==> config.mk <==
export PLATFORM = ihp-sg13g2
export DESIGN_NAME = portal_msg_arbiter
export DESIGN_NICKNAME = d
export VERILOG_FILES = /design/src/rtl/portal_msg_arbiter.sv
export SDC_FILE = /design/constraint.sdc
export NUM_CORES = 1
export LEC_CHECK = 0
export ABC_AREA = 1
export BUFFER_PORTS_ARGS = -buffer_cell sg13g2_buf_2
export CELL_PAD_IN_SITES_DETAIL_PLACEMENT = 0
export CELL_PAD_IN_SITES_GLOBAL_PLACEMENT = 2
export CORE_MARGIN = 25
export CORE_UTILIZATION = 30
export DETAILED_ROUTE_END_ITERATION = 8
export HOLD_SLACK_MARGIN = 0.15
export PLACE_DENSITY = 0.92
export SLEW_MARGIN = 20
export SYNTH_ARGS = -nofsm -noshare
export SYNTH_HDL_FRONTEND = slang
export SYNTH_SLANG_ARGS = --single-unit
==> constraint.sdc <==
create_clock -name CLK -period 3.8 [get_ports CLK]
set_input_delay 0.76 -clock CLK [delete_from_list [all_inputs] [get_ports CLK]]
set_output_delay 0.76 -clock CLK [all_outputs]
set_load 0.005 [all_outputs]
==> src/rtl/portal_msg_arbiter.sv <==
// Round-robin arbiter sharing the msgSource channel among NUM_REQ portal requesters.
// A grant is held for a whole message, sized by the length field of its header beat.
module portal_msg_arbiter #(
  parameter int unsigned NUM_REQ    = 4,
  parameter int unsigned DATA_WIDTH = 32
) (
  input  logic                          CLK,
  input  logic                          RST_N,
  input  logic [NUM_REQ-1:0]            req_src_rdy,
  input  logic [NUM_REQ*DATA_WIDTH-1:0] req_beat,
  output logic [NUM_REQ-1:0]            req_dst_rdy_b,
  output logic                          msgSource_src_rdy,
  output logic [DATA_WIDTH-1:0]         msgSource_beat,
  input  logic                          msgSource_dst_rdy_b,
  output logic                          busy,
  output logic [$clog2(NUM_REQ)-1:0]    grant_idx,
  output logic [31:0]                   msg_count
);

  localparam int unsigned IdxW = $clog2(NUM_REQ);
  localparam int unsigned LenW = 16;

  localparam logic [1:0] IDLE = 2'd0;
  localparam logic [1:0] HDR  = 2'd1;
  localparam logic [1:0] BODY = 2'd2;

  logic [1:0]      state;
  logic [1:0]      stateNext;
  logic [IdxW-1:0] rrPtr;
  logic [IdxW-1:0] rrPtrNext;
  logic [IdxW-1:0] grantNext;
  logic [LenW-1:0] remaining;
  logic [LenW-1:0] remainingNext;
  logic [31:0]     msgCountNext;
  logic            granted;
  logic            xfer;
  logic            msgEnd;
  logic            winFound;
  logic [IdxW-1:0] winIdx;
  logic [LenW-1:0] hdrLen;

  // Modulo-NUM_REQ add; both operands are already below NUM_REQ.
  function automatic logic [IdxW-1:0] wrapAdd(input logic [IdxW-1:0] base,
                                               input int unsigned     off);
    int unsigned sum;
    sum = 32'(base) + off;
    if (sum >= NUM_REQ) sum = sum - NUM_REQ;
    return IdxW'(sum);
  endfunction

  assign granted = (state != IDLE);

  // Pass-through datapath steered by the held grant.
  always_comb begin
    msgSource_beat    = req_beat[DATA_WIDTH-1:0];
    msgSource_src_rdy = 1'b0;
    req_dst_rdy_b     = '0;
    for (int unsigned i = 0; i < NUM_REQ; i++) begin
      if (IdxW'(i) == grant_idx) begin
        msgSource_beat    = req_beat[i*DATA_WIDTH +: DATA_WIDTH];
        msgSource_src_rdy = granted & req_src_rdy[i];
        req_dst_rdy_b[i]  = granted & msgSource_dst_rdy_b;
      end
    end
  end

  assign xfer = msgSource_src_rdy & msgSource_dst_rdy_b;

  // A zero length field still carries the header itself.
  assign hdrLen = (msgSource_beat[LenW-1:0] == '0) ? LenW'(1) : msgSource_beat[LenW-1:0];

  // First requesting index at or after rrPtr, wrapping.
  always_comb begin
    winFound = 1'b0;
    winIdx   = rrPtr;
    for (int unsigned k = 0; k < NUM_REQ; k++) begin
      if (!winFound && req_src_rdy[wrapAdd(rrPtr, k)]) begin
        winFound = 1'b1;
        winIdx   = wrapAdd(rrPtr, k);
      end
    end
  end

  always_comb begin
    stateNext     = state;
    rrPtrNext     = rrPtr;
    grantNext     = grant_idx;
    remainingNext = remaining;
    msgCountNext  = msg_count;
    msgEnd        = 1'b0;
    case (state)
      IDLE: begin
        if (winFound) begin
          grantNext = winIdx;
          stateNext = HDR;
        end
      end
      HDR: begin
        if (xfer) begin
          if (hdrLen == LenW'(1)) begin
            msgEnd = 1'b1;
          end else begin
            remainingNext = hdrLen - LenW'(1);
            stateNext     = BODY;
          end
        end
      end
      BODY: begin
        if (xfer) begin
          remainingNext = remaining - LenW'(1);
          if (remaining == LenW'(1)) msgEnd = 1'b1;
        end
      end
      default: stateNext = IDLE;
    endcase
    if (msgEnd) begin
      stateNext    = IDLE;
      rrPtrNext    = wrapAdd(grant_idx, 1);
      msgCountNext = msg_count + 32'd1;
    end
  end

  always_ff @(posedge CLK or negedge RST_N) begin
    if (!RST_N) begin
      state     <= IDLE;
      rrPtr     <= '0;
      grant_idx <= '0;
      remaining <= '0;
      msg_count <= '0;
      busy      <= 1'b0;
    end else begin
      state     <= stateNext;
      rrPtr     <= rrPtrNext;
      grant_idx <= grantNext;
      remaining <= remainingNext;
      msg_count <= msgCountNext;
      busy      <= (stateNext != IDLE);
    end
  end

endmodule

==> ihp-sg13g2_excerpts/config.mk <==
# Excerpt of ihp-sg13g2/config.mk
# A value set with ?= is a default, which the design's own settings replace.
export DONT_USE_CELLS += \
sg13g2_lgcp_1 \
sg13g2_sighold \
sg13g2_slgcp_1 \
sg13g2_dfrbp_2
export MIN_ROUTING_LAYER    ?= Metal2
export MAX_ROUTING_LAYER    ?= Metal5
==> ihp-sg13g2_excerpts/tech.lef <==
# Excerpt of ihp-sg13g2/lef/sg13g2_tech.lef
LAYER Metal1
  TYPE ROUTING ;
  DIRECTION HORIZONTAL ;
  PITCH 0.42 ;
  WIDTH 0.16 ;
END Metal1
LAYER Metal2
  TYPE ROUTING ;
  DIRECTION VERTICAL ;
  PITCH 0.48 ;
  WIDTH 0.20 ;
END Metal2
LAYER Metal3
  TYPE ROUTING ;
  DIRECTION HORIZONTAL ;
  PITCH 0.42 ;
  WIDTH 0.20 ;
END Metal3
LAYER Metal4
  TYPE ROUTING ;
  DIRECTION VERTICAL ;
  PITCH 0.48 ;
  WIDTH 0.20 ;
END Metal4
LAYER Metal5
  TYPE ROUTING ;
  DIRECTION HORIZONTAL ;
  PITCH 0.42 ;
  WIDTH 0.20 ;
END Metal5
# Excerpt of ihp-sg13g2/lef/sg13g2_stdcell.lef
SITE CoreSite
  CLASS CORE ;
  SIZE 0.48 BY 3.78 ;
END CoreSite
==> ihp-sg13g2_excerpts/setRC.tcl <==
# Excerpt of ihp-sg13g2/setRC.tcl
# kohm/um and pF/um, for estimates until the routed wires are extracted.
set_layer_rc -layer Metal2 -resistance 2.53519E-03 -capacitance 1.69121E-04
set_layer_rc -layer Metal3 -resistance 1.54329E-03 -capacitance 1.82832E-04
set_layer_rc -layer Metal4 -resistance 6.31424E-04 -capacitance 1.66454E-04
set_layer_rc -layer Metal5 -resistance 6.84051E-04 -capacitance 8.57431E-05
set_wire_rc -signal -resistance 2.07259E-03 -capacitance 1.73072E-04
set_wire_rc -clock -resistance 2.48603E-03 -capacitance 1.44812E-04
==> ihp-sg13g2_excerpts/cells.lib <==
/* Parts of the Liberty data used for synthesis and timing (excerpt, values as in the source).
   Cells: for some kinds of gate, the type with the most instances after synthesis (run 1). It also
   covers part of the worst setup path after layout (run 1). Delay tables are given for some arcs of
   that path. Other cells, attributes and tables are omitted. */
/* ihp-sg13g2/lib/sg13g2_stdcell_typ_1p20V_25C.lib */
library (sg13g2_stdcell_typ_1p20V_25C) {
  delay_model : table_lookup;
  capacitive_load_unit (1,pf);
  leakage_power_unit : "1pW";
  time_unit : "1ns";
  voltage_unit : "1V";
  nom_temperature : 25;
  nom_voltage : 1.2;
  operating_conditions (sg13g2_stdcell_typ_1p20V_25C) {
    process : 1;
    temperature : 25;
    voltage : 1.2;
  }
  lu_table_template (TIMING_DELAY_7x7ds1) {
    variable_1 : input_net_transition;
    variable_2 : total_output_net_capacitance;
  }
  cell (sg13g2_dfrbpq_1) {
    area : 48.9888;
    cell_leakage_power : 510.516;
    pin (Q) {
      direction : "output";
      function : "IQ";
      timing () {
        related_pin : "CLK";
        timing_sense : non_unate;
        timing_type : rising_edge;
        cell_fall (TIMING_DELAY_7x7ds1) {
          index_1 ("0.0186, 0.0966, 0.174, 0.3294, 0.6408, 1.263, 2.5074");
          index_2 ("0.001, 0.0234, 0.039, 0.0648, 0.108, 0.18, 0.3");
          values ( \
            "0.154285, 0.209118, 0.243731, 0.300859, 0.396453, 0.555453, 0.820278", \
            "0.191894, 0.246853, 0.281603, 0.338701, 0.434144, 0.593605, 0.857955", \
            "0.217177, 0.272107, 0.306819, 0.363899, 0.459339, 0.618299, 0.883161", \
            "0.253708, 0.308658, 0.343414, 0.400468, 0.495945, 0.654813, 0.919667", \
            "0.304544, 0.359502, 0.394272, 0.451322, 0.546755, 0.705678, 0.97054", \
            "0.373717, 0.428682, 0.463415, 0.520528, 0.615938, 0.774976, 1.03977", \
            "0.460282, 0.51517, 0.549932, 0.607023, 0.702482, 0.861511, 1.12629" \
          );
        }
      }
    }
    pin (CLK) {
      direction : "input";
      capacitance : 0.00276968;
    }
    pin (D) {
      direction : "input";
      capacitance : 0.00141962;
    }
    pin (RESET_B) {
      direction : "input";
      capacitance : 0.00508666;
    }
    ff (IQ,IQN) {
      clear : "RESET_B'";
      clocked_on : "CLK";
      next_state : "D";
    }
  }
  cell (sg13g2_inv_1) {
    area : 5.4432;
    cell_leakage_power : 63.0032;
    pin (Y) {
      direction : "output";
      function : "!(A)";
    }
    pin (A) {
      direction : "input";
      capacitance : 0.00286745;
    }
  }
  cell (sg13g2_nand2_1) {
    area : 7.2576;
    cell_leakage_power : 81.2456;
    pin (Y) {
      direction : "output";
      function : "!(A*B)";
      timing () {
        related_pin : "A";
        timing_sense : negative_unate;
        timing_type : combinational;
        cell_rise (TIMING_DELAY_7x7ds1) {
          index_1 ("0.0186, 0.0966, 0.174, 0.3294, 0.6408, 1.263, 2.5074");
          index_2 ("0.001, 0.0234, 0.039, 0.0648, 0.108, 0.18, 0.3");
          values ( \
            "0.022718, 0.0868603, 0.130096, 0.20142, 0.320847, 0.520133, 0.85146", \
            "0.0437056, 0.129513, 0.174291, 0.246105, 0.365471, 0.565524, 0.89649", \
            "0.0541793, 0.163308, 0.213434, 0.287968, 0.407899, 0.606988, 0.938816", \
            "0.0673349, 0.215685, 0.278617, 0.36541, 0.493274, 0.695091, 1.0268", \
            "0.0822709, 0.29173, 0.37664, 0.49014, 0.644312, 0.865312, 1.20561", \
            "0.0964593, 0.388683, 0.511224, 0.665425, 0.871485, 1.1448, 1.53076", \
            "0.10454, 0.507495, 0.681373, 0.905076, 1.19194, 1.56387, 2.05647" \
          );
        }
      }
    }
    pin (A) {
      direction : "input";
      capacitance : 0.00288593;
    }
    pin (B) {
      direction : "input";
      capacitance : 0.00297812;
    }
  }
  cell (sg13g2_nor2_1) {
    area : 7.2576;
    cell_leakage_power : 82.9235;
    pin (Y) {
      direction : "output";
      function : "!(A+B)";
    }
    pin (A) {
      direction : "input";
      capacitance : 0.00304068;
    }
    pin (B) {
      direction : "input";
      capacitance : 0.00291906;
    }
  }
}
==> The excerpt's cells in the synthesized netlist (run 1) <==
{ "synth_cell_usage": {"columns": ["cell", "count", "total_area_um2"], "rows": [
  ["inv_1", 94, 511.7],
  ["nand2_1", 82, 595.1],
  ["dfrbpq_1", 55, 2694.4],
  ["nor2_1", 46, 333.8],
  ["types not in the excerpt (24)", 276, 2986.8],
  ["total", 553, 7121.8]
]} }

==> Cell delays on the worst setup path of the routed design (run 1) <==
With extracted wires. A load is pins plus wire; the timer also models wire resistance, so a delay can differ from the table's value at that load.
{ "layout_launch": {"path_kind": "register to register", "launch_clk_at_ns": 0.1748} }
{ "layout_arcs": {"columns": ["cell", "arc", "edges", "wire_delay_in_ns", "input_transition_ns", "load_cap_pF", "cell_delay_ns"], "rows": [
  ["dfrbpq_1", "CLK -> Q", "rise -> fall", 0.0000, 0.0315, 0.0086, 0.1790],
  ["buf_1", "A -> X", "fall -> fall", 0.0000, 0.0351, 0.0276, 0.1243],
  ["nor2_1", "A -> Y", "fall -> rise", 0.0001, 0.0912, 0.0376, 0.2833],
  ["nor2_2", "B -> Y", "rise -> fall", 0.0003, 0.3179, 0.0273, 0.1568],
  ["buf_1", "A -> X", "fall -> fall", 0.0001, 0.1092, 0.0320, 0.1647],
  ["buf_1", "A -> X", "fall -> fall", 0.0002, 0.1053, 0.0403, 0.1820],
  ["nand2_1", "A -> Y", "fall -> rise", 0.0003, 0.1300, 0.0038, 0.0600],
  ["nand3_1", "C -> Y", "rise -> fall", 0.0000, 0.0462, 0.0037, 0.0829],
  ["o21ai_1", "B1 -> Y", "fall -> rise", 0.0000, 0.0709, 0.0128, 0.0899],
  ["nand2_1", "B -> Y", "rise -> fall", 0.0001, 0.1769, 0.0086, 0.1162],
  ["nor3_1", "A -> Y", "fall -> rise", 0.0001, 0.0770, 0.0087, 0.1644],
  ["and2_1", "A -> X", "rise -> rise", 0.0001, 0.1552, 0.0042, 0.1246],
  ["nand3_1", "C -> Y", "rise -> fall", 0.0000, 0.0350, 0.0126, 0.1331],
  ["o21ai_1", "A2 -> Y", "fall -> rise", 0.0001, 0.1585, 0.0048, 0.1341],
  ["nand2_1", "A -> Y", "rise -> fall", 0.0000, 0.1016, 0.0334, 0.2089],
  ["inv_1", "A -> Y", "fall -> rise", 0.0006, 0.1984, 0.0335, 0.2029],
  ["buf_1", "A -> X", "rise -> rise", 0.0003, 0.1675, 0.0378, 0.2089],
  ["and3_1", "A -> X", "rise -> rise", 0.0005, 0.1598, 0.0060, 0.1578],
  ["xor2_1", "B -> X", "rise -> rise", 0.0000, 0.0454, 0.0033, 0.0988]
]} }
{ "layout_capture": {"arrival_ns": 3.0502, "required_time_ns": 3.8488, "setup_slack_ns": 0.7985} }

==> flow_metrics.py, run 1 <==
metrics = {
    "floorplan": {
        "die_area_um2": 41700,
        "die_h_um": 204,
        "start_util": 0.307,
        "row_count": 40,
        "io_pins": 207,
        "taps": 0,
        "coreArea_um2": 23200,
        "die_x_um": 204,
    },
    "global_routing": {
        "metal4_usage": 0.00538,
        "grt.busiest_layer": "Metal2",
        "grt_pass1_vias": 4709,
        "grt_pass1_wl_um": 35000,
        "grtUsageTotal": 0.0757,
        "use_metal3": 0.102,
        "antenna_found_initial": 0,
        "use_metal2": 0.209,
        "overflow": 0,
        "grt_max_degree": 9,
    },
    "timing": {
        "setup_slack_ps": 799,
        "rsz0062_at_grt": "no",
        "final.period_utilization": 0.790,
        "skew_ps": 4.36,
        "drv_fanout": 0,
        "relSlewSlack": 0.873,
        "setup_viol_count_final": 0,
        "finalMaxSlewViolations": 0,
        "finalHoldViolations": 0,
        "max_freq_mhz": 333,
        "setup_tns_ps": 0,
        "tightestPinTransition_ps": 319,
        "fin_crit_ps": 3000,
    },
    "critical_path": {
        "cp_slowest_cell": "nor2_1",
        "rrSetupSlack_ps": 800,
        "path_cells": "buf_1 -> nor2_1 -> nor2_2 -> buf_1 -> buf_1 -> nand2_1 -> nand3_1 -> o21ai_1 -> nand2_1 -> nor3_1 -> and2_1 -> nand3_1 -> o21ai_1 -> nand2_1 -> inv_1 -> buf_1 -> and3_1 -> xor2_1",
        "r2r_end": "msg_count[20]",
        "crit_fanout": 8,
        "startpoint_type": "flip-flop",
        "regToRegStartpoint": "grant_idx[0]",
        "critPathRequiredTime_ps": 3850,
        "reg2reg_depth": 18,
        "arrival_ps": 3050,
        "critPathCapture": "msg_count[20]",
        "cpMostUsedCell": "buf_1",
        "critPathMaxStageDelay_ps": 280,
        "end_kind": "flip-flop",
        "startpoint": "grant_idx[0]",
        "critical_path_class": "flip-flop to flip-flop",
    },
    "layout": {
        "syn2layout_area_growth_pct": 30.5,
        "diodes": 0,
        "drive_gt1_frac": 0.286,
        "final_core_util": 0.400,
        "final_area_um2": 9290,
        "fin_nets": 919,
        "fin_cells": 783,
    },
    "run": {
        "drv_cap": 0,
    },
    "clock_tree": {
        "cts_hold_buf": 0,
        "max-clock-path-buffers": 2,
        "clkSinkCount": 55,
        "insertion_delay_ps": 180,
        "cts_buffers": 9,
        "root_buffer": "buf_8",
        "cts_setup_buffers": 0,
        "h-tree-depth": 3,
        "clkTransAtPathRegs_ps": 30,
        "post_cts_resized": 0,
        "cts_tree": "done",
    },
    "place": {
        "dp_cells": 773,
        "io_buffers": 206,
        "place_hpwl_um": 21100,
        "gp_congestion": 0.604,
        "placed_area_um2": 9080,
        "preCtsSetupSlack_ps": 793,
    },
    "run_status": {
        "status": "finished, final reports clean",
    },
    "routing": {
        "wire_per_inst_um": 30.7,
        "ant_nets": 0,
        "drtPass1Iterations": 4,
        "drt-vias-per-instance": 5.91,
        "drc": 0,
        "drt-total-wl_um": 24100,
        "initialDrtViolationCount": 276,
        "dr_total_vias": 4628,
    },
    "yosys": {
        "yosys_warnings": 1,
        "syn-instance-count": 553,
        "ys_types": 28,
        "synth-seq-area-share": 0.378,
        "syn_avg_cell_area_um2": 12.9,
        "syn_nets": 688,
        "ys_ff_latch": 55,
        "synth_area_um2": 7120,
    },
    "pwr": {
        "ir_drop_mv": 7.53,
        "power.leakage_nw": 901,
        "p_per_area_nw_per_um2": 258,
    },
    "min_path": {
        "hp-class": "flip-flop to flip-flop",
    },
}
-- layout by cell type (no fill, tap or decap), types with 2 or more instances in the layout --
master / n
buf_1: 42
a21oi_1: 19
nand2_1: 82
o21ai_1: 30
nor2_1: 46
buf_8: 9
mux2_1: 3
nor3_2: 6
nand4_1: 8
nor3_1: 12
dfrbpq_1: 55
and3_1: 2
nand3b_1: 2
xnor2_1: 32
nor4_1: 3
xor2_1: 4
nand3_1: 41
a221oi_1: 25
nand2b_1: 5
a22oi_1: 41
inv_1: 95
buf_2: 206
and2_1: 3
nor2b_1: 7
-- synth_stat cells --
cell type / n / share of area
a21o_1: 1 / 0.0018
a21oi_1: 19 / 0.024
a221oi_1: 25 / 0.051
a22oi_1: 41 / 0.062
and2_1: 3 / 0.0038
and3_1: 2 / 0.0036
buf_1: 18 / 0.018
buf_2: 10 / 0.013
dfrbpq_1: 55 / 0.38
inv_1: 94 / 0.072
inv_2: 1 / 0.0010
mux2_1: 3 / 0.0076
nand2_1: 82 / 0.084
nand2_2: 1 / 0.0015
nand2b_1: 5 / 0.0064
nand3_1: 41 / 0.052
nand3b_1: 2 / 0.0036
nand4_1: 8 / 0.012
nor2_1: 46 / 0.047
nor2_2: 1 / 0.0015
nor2b_1: 7 / 0.0089
nor3_1: 12 / 0.015
nor3_2: 6 / 0.014
nor4_1: 3 / 0.0046
o21ai_1: 30 / 0.038
or2_1: 1 / 0.0013
xnor2_1: 32 / 0.065
xor2_1: 4 / 0.0082
-- flip-flops by register name, summed over array words and instances, names as in the netlist --
name / cells
busy: 1
remaining: 16
grant_idx: 2
state: 2
rrPtr: 2
msg_count: 32
-- power by group --
part           total [mW]  internal, mW  switching [mW]
registers           0.964         0.910          0.0537
logic                1.12         0.448           0.669
clock network       0.318         0.175           0.142
-- critical path: cells and delay by family (launching register included) --
kind / cells / cell delay (ps)
buf+inv: 5 / 870
simple gates: 10 / 1480
flops: 1 / 180
compound gates: 2 / 220
xor+xnor: 1 / 100
-- cell type report --
type	count	area, um2
Timing Repair Buffer	248	2170
Multi-Input combinational cell	375	3690
Clock inverter	1	5.44
Sequential cell	55	2690
Clock buffer	9	212
Inverter	95	519
Fill cell	1561	13900
-- metrics by stage --
stage	hold WS, ps	power (mW)
after floorplan	268	1.59
after detailed placement	284	2.09
after global routing	308	2.58
final	292	2.40
after CTS	297	2.42
after global placement	278	2.08
-- routing by layer --
layer	up-vias	wire [um]
Metal5	-	0
Metal4	0	929
Metal3	111	8890
Metal2	2158	14200
Metal1	2359	-
-- worst min path at each step --
stage / to / start / slack (ps) / depth (start not counted)
finish: msg_count[11] / msg_count[11] / 290 / 1
global placement: msg_count[31] / msg_count[31] / 280 / 1
global route: msg_count[30] / msg_count[30] / 310 / 1
CTS: msg_count[16] / msg_count[16] / 300 / 1
floorplan: msg_count[31] / msg_count[31] / 270 / 1
detailed placement: msg_count[31] / msg_count[31] / 280 / 1
-- cells by family after synthesis --
kind of cell | Yosys count | share of synthesized area
xor gates and xnor gates | 36 | 0.0734
buffers and inverters | 123 | 0.104
and+or+nand+nor | 220 | 0.259
DFF | 55 | 0.378
AOI/OAI and AO/OA | 116 | 0.178
muxes | 3 | 0.00764
(Power assumes the default switching activity.)
==> run 2, diff against run 1 <==
ABC_AREA = 0   (was 1)
CORE_UTILIZATION = 28   (was 30)
PLACE_DENSITY = 0.83   (was 0.92)
clock period = 2.7 ns   (was 3.8 ns; I/O delays follow)
==> run 2 against run 1 <==
Net effect: clock skew is 0.96 ps higher; synthesized cell count decreased by 26%; via count fell by 15%; die area increased by 6.7%; critical path type unchanged; largest cell class unchanged.
==> flow_metrics.py, run 2 <==
metrics = {
    "clock_tree": {
        "cts_buffers": 9,
        "h-tree-depth": 3,
        "root_buffer": "buf_8",
        "cts_hold_buf": 0,
        "cts_setup_buffers": 0,
        "clkTransAtPathRegs_ps": 30,
        "post_cts_resized": 0,
        "max-clock-path-buffers": 2,
        "cts_tree": "done",
        "insertion_delay_ps": 180,
        "clkSinkCount": 55,
    },
    "timing": {
        "setup_tns_ps": 0,
        "max_freq_mhz": 418,
        "skew_ps": 5.32,
        "finalMaxSlewViolations": 0,
        "fin_crit_ps": 2390,
        "drv_fanout": 0,
        "setup_viol_count_final": 0,
        "rsz0062_at_grt": "no",
        "relSlewSlack": 0.849,
        "tightestPinTransition_ps": 379,
        "final.period_utilization": 0.886,
        "finalHoldViolations": 0,
    },
    "global_routing": {
        "use_metal2": 0.177,
        "grt_pass1_vias": 4105,
        "grt_max_degree": 9,
        "antenna_found_initial": 0,
        "metal4_usage": 0.000686,
        "grt.busiest_layer": "Metal2",
        "use_metal3": 0.0946,
        "grtUsageTotal": 0.0658,
        "overflow": 0,
        "grt_pass1_wl_um": 32800,
    },
    "routing": {
        "drtPass1Iterations": 4,
        "wire_per_inst_um": 35.9,
        "drt-total-wl_um": 22500,
        "initialDrtViolationCount": 225,
        "ant_nets": 0,
        "dr_total_vias": 3931,
        "drc": 0,
        "drt-vias-per-instance": 6.27,
    },
    "floorplan": {
        "coreArea_um2": 25500,
        "row_count": 42,
        "die_x_um": 211,
        "io_pins": 207,
        "taps": 0,
        "start_util": 0.285,
        "die_h_um": 211,
        "die_area_um2": 44500,
    },
    "layout": {
        "largest_reg_flops": 32,
        "top_register": "msg_count",
        "syn2layout_area_growth_pct": 26.9,
        "top_regs": "msg_count (32), remaining (16)",
        "diodes": 0,
        "layout_common_cells": "buf_2, dfrbpq_1, nor2_1",
        "fin_nets": 763,
        "final_common_cell": "buf_2",
        "drive_gt1_frac": 0.349,
    },
    "pwr": {
        "ir_drop_mv": 4.38,
        "power.leakage_nw": 1060,
        "p_per_area_nw_per_um2": 377,
        "p_total_mw": 3.47,
    },
    "yosys": {
        "yosys_warnings": 1,
        "ys_top_cells_by_area": "dfrbpq_1, mux4_1, xnor2_1",
        "synth_top_area_share": 0.372,
        "synth.most_common_cell": "dfrbpq_1",
        "ys_ff_latch": 55,
        "synth_area_um2": 7240,
        "synth_top_area_cell": "dfrbpq_1",
        "syn_nets": 544,
        "synthFlopType": "dfrbpq_1",
        "syn-instance-count": 409,
        "ys_types": 33,
        "synth-seq-area-share": 0.372,
        "ys_top_cells_by_count": "dfrbpq_1, nor2_1, mux4_1",
        "syn_avg_cell_area_um2": 17.7,
    },
    "critical_path": {
        "cpMostUsedCell": "or4_1",
        "critical_path_class": "flip-flop to flip-flop",
        "critPathMaxStageDelay_ps": 320,
        "startpoint_type": "flip-flop",
        "r2r_end": "msg_count[22]",
        "crit_fanout": 8,
        "cp_slowest_cell": "mux4_1",
        "path_cells": "buf_8 -> buf_2 -> mux4_1 -> or4_1 -> or4_1 -> o21ai_1 -> and2_1 -> buf_1 -> nand4_1 -> xnor2_1",
        "critPathCapture": "msg_count[22]",
        "critPathRequiredTime_ps": 2750,
        "reg2reg_depth": 10,
        "startpoint": "grant_idx[1]",
        "rrSetupSlack_ps": 310,
        "end_kind": "flip-flop",
        "regToRegStartpoint": "grant_idx[1]",
        "arrival_ps": 2450,
    },
    "place": {
        "io_buffers": 206,
        "place_hpwl_um": 19400,
        "gp_congestion": 0.621,
    },
    "run": {
        "drv_cap": 0,
    },
    "min_path": {
        "hp-class": "flip-flop to flip-flop",
        "whs_path_depth": 1,
    },
    "run_status": {
        "status": "finished, final reports clean",
    },
}
==> run 2: cell count changes after synthesis, moves of 11 or more <==
| cell | previous run | this run |
|---|---|---|
| inv_1 | 94 | 13 |
| or2_1 | 1 | 14 |
| nand2_1 | 82 | 29 |
| nand3_1 | 41 | 15 |
| mux4_1 | 0 | 33 |
| a22oi_1 | 41 | 3 |
| and2_1 | 3 | 14 |
| nor2_1 | 46 | 34 |
| a221oi_1 | 25 | 3 |
==> run 2: final cells by class <==
class	instances	area, um2
multi-input cells	313	4100
inverters	13	70.8
repair buffers	236	2100
clock inverters	1	5.44
fillers	1649	16300
flip-flops and latches	55	2690
clock buffers	9	212
==> run 2: stage by stage <==
stage	area, um2	hold WS [ps]	std cells	util	worst slack, ps
final	9190	275	627	0.361	308
after global routing	9190	300	627	0.361	174
after CTS	9190	286	627	0.361	311
after detailed placement	8970	277	617	0.353	286
after global placement	8970	270	617	0.353	373
after floorplan	7240	263	409	-	754
==> run 2: worst max-delay path, delay by kind of cell (launching register included) <==
family | cells | cell delay (ps)
simple gates | 4 | 850
compound gates | 1 | 170
mux | 1 | 320
flops | 1 | 310
xor+xnor | 1 | 120
buf+inv | 3 | 500
==> run 2: cell families (layout without fill, tap and decap cells) <==
group	after synthesis	after routing	share of synthesized area
AOI/OAI and AO/OA	61	61	0.0834
xor gates and xnor gates	38	38	0.0761
DFF	55	55	0.372
buffers and inverters	41	259	0.0616
muxes	36	36	0.181
and+or+nand+nor	178	178	0.226
==> run 2: layer usage <==
layer	wire, um	part of all wire
Metal3	8960	0.40
Metal2	13200	0.59
Metal4	347	0.015
Metal5	0	0
==> run 2: worst min-delay path by stage <==
stage                       start       endpoint
CTS                 msg_count[31]  msg_count[31]
global route        msg_count[31]  msg_count[31]
detailed placement  msg_count[31]  msg_count[31]
floorplan           msg_count[31]  msg_count[31]
finish              msg_count[31]  msg_count[31]
global placement    msg_count[31]  msg_count[31]
==> run 2: where the power goes <==
| part | switching [mW] | internal [mW] |
|---|---|---|
| Combinational | 0.744 | 0.877 |
| Clock | 0.201 | 0.247 |
| Sequential | 0.0944 | 1.30 |
| Total | 1.04 | 2.43 |
==> run 3, diff against run 2 <==
BUFFER_PORTS_ARGS = unset   (was -buffer_cell sg13g2_buf_2)
CORE_UTILIZATION = 35   (was 28)
DONT_BUFFER_PORTS = 1   (was unset)
PLACE_DENSITY = 0.81   (was 0.83)
==> run 3 against run 2 <==
Net effect: highest routed layer unchanged; power decreased by 8.4%; register-to-register slack about the same; critical path depth unchanged; largest cell class unchanged; sequential power about the same; clock power decreased by 2%; utilization increased by 0.35 points; largest power group is now registers; worst hold slack improved by 18 ps; final area decreased by 21%.
==> flow_metrics.py, run 3 (synthesis results as in run 2) <==
metrics = {
    "pwr": {
        "power.leakage_nw": 822,
        "ir_drop_mv": 3.78,
        "clockPowerShare": 0.138,
        "p_comb_frac": 0.424,
        "pwr-share-seq": 0.437,
        "p_int_mw": 2.24,
        "netSwitchingPower_mw": 0.933,
        "switching_share": 0.294,
        "p_per_area_nw_per_um2": 435,
    },
    "layout": {
        "layout_common_cells": "dfrbpq_1, nor2_1, mux4_1",
        "syn2layout_area_growth_pct": 0.701,
        "drive_gt1_frac": 0.0433,
        "final_area_um2": 7300,
        "final_common_cell": "dfrbpq_1",
        "top_register": "msg_count",
        "largest_reg_flops": 32,
        "fin_nets": 552,
        "diodes": 0,
        "top_regs": "msg_count (32), remaining (16)",
        "final_core_util": 0.365,
    },
    "critical_path": {
        "critPathMaxStageDelay_ps": 360,
        "regToRegStartpoint": "grant_idx[1]",
        "end_kind": "flip-flop",
        "crit_fanout": 8,
        "reg2reg_depth": 10,
        "crit_buf_inv": 3,
        "rrSetupSlack_ps": 300,
        "critical_path_class": "flip-flop to flip-flop",
        "startpoint": "grant_idx[1]",
        "crit_cells": 10,
        "critPathCapture": "msg_count[9]",
        "path_cells": "buf_2 -> buf_2 -> mux4_1 -> or4_1 -> or4_1 -> o21ai_1 -> and2_1 -> buf_1 -> nand4_1 -> xnor2_1",
        "cp_top_family": "simple AND/OR/NAND/NOR gates",
        "startpoint_type": "flip-flop",
        "cp_slowest_cell": "mux4_1",
        "r2r_end": "msg_count[9]",
        "arrival_ps": 2460,
        "critPathRequiredTime_ps": 2760,
    },
    "floorplan": {
        "io_pins": 207,
        "taps": 0,
        "die_x_um": 194,
        "row_count": 37,
        "die_area_um2": 37600,
        "coreArea_um2": 20000,
        "die_h_um": 194,
        "start_util": 0.362,
    },
    "clock_tree": {
        "clkSinkCount": 55,
        "h-tree-depth": 3,
        "cts_hold_buf": 0,
        "cts_setup_buffers": 0,
        "max-clock-path-buffers": 2,
        "clkTransAtPathRegs_ps": 30,
        "cts_tree": "done",
        "insertion_delay_ps": 180,
        "root_buffer": "buf_8",
        "cts_buffers": 9,
        "post_cts_resized": 0,
    },
    "routing": {
        "dr_total_vias": 3196,
        "drtPass1Iterations": 4,
        "drc": 0,
        "initialDrtViolationCount": 151,
        "drt-vias-per-instance": 7.68,
        "drt-total-wl_um": 19000,
        "ant_nets": 0,
        "wire_per_inst_um": 45.8,
    },
    "global_routing": {
        "overflow": 0,
        "grtUsageTotal": 0.0674,
        "antenna_found_initial": 0,
        "grt_max_degree": 56,
        "grt_pass1_wl_um": 27300,
        "grt_pass1_vias": 3367,
    },
    "run": {
        "drv_cap": 0,
    },
    "timing": {
        "finalHoldViolations": 0,
        "fin_crit_ps": 2400,
        "relSlewSlack": 0.781,
        "rsz0062_at_grt": "no",
        "finalMaxSlewViolations": 0,
        "tightestPinTransition_ps": 549,
        "setup_tns_ps": 0,
        "final.period_utilization": 0.889,
        "skew_ps": 3.20,
        "max_freq_mhz": 417,
        "drv_fanout": 0,
        "setup_viol_count_final": 0,
    },
    "place": {
        "io_buffers": 0,
        "placed_area_um2": 7080,
        "gp_congestion": 0.722,
        "place_hpwl_um": 16300,
    },
    "min_path": {
        "hp-class": "flip-flop to flip-flop",
    },
    "run_status": {
        "status": "finished, final reports clean",
    },
}
[run 3: layout make-up]
cell class                      count  area [um2]
Clock buffer                        9         212
Clock inverter                      1        5.44
Fill cell                        1279       12700
Inverter                           13        70.8
Multi-Input combinational cell    313        4100
Sequential cell                    55        2690
Timing Repair Buffer               25         209
[run 3: worst min-delay path by stage]
stage | start | to | slack, ps | cells past startpoint
after floorplan | msg_count[31] | msg_count[31] | 260 | 1
after global placement | remaining[6] | remaining[6] | 290 | 2
after detailed placement | remaining[6] | remaining[6] | 300 | 2
after CTS | remaining[6] | remaining[6] | 310 | 2
after global routing | remaining[6] | remaining[6] | 320 | 2
final | msg_count[31] | msg_count[31] | 290 | 1
[run 3: power groups by stage]
| stage | Clock (mW) | Sequential [mW] | Combinational [mW] |
|---|---|---|---|
| floorplan | 0 | 1.37 | 1.15 |
| global placement | 0 | 1.40 | 1.34 |
| detailed placement | 0 | 1.40 | 1.35 |
| CTS | 0.452 | 1.39 | 1.35 |
| global route | 0.481 | 1.40 | 1.47 |
| finish | 0.440 | 1.39 | 1.35 |
[run 3: per-layer routing]
layer / vias up / share of wire / track usage / wire, um
Metal3: 54 / 0.49 / 0.116 / 9280
Metal1: 1574 / - / - / -
Metal2: 1568 / 0.50 / 0.157 / 9550
Metal4: 0 / 0.011 / 0 / 209
Metal5: - / 0 / 0 / 0
[run 3: stage by stage]
stage / setup WS [ps] / instances / hold WS (ps) / total power, mW
after global placement: 327 / 406 / 290 / 2.74
after CTS: 255 / 416 / 305 / 3.19
after floorplan: 754 / 409 / 263 / 2.52
final: 301 / 416 / 293 / 3.18
after detailed placement: 266 / 406 / 296 / 2.75
after global routing: 55.7 / 416 / 318 / 3.35
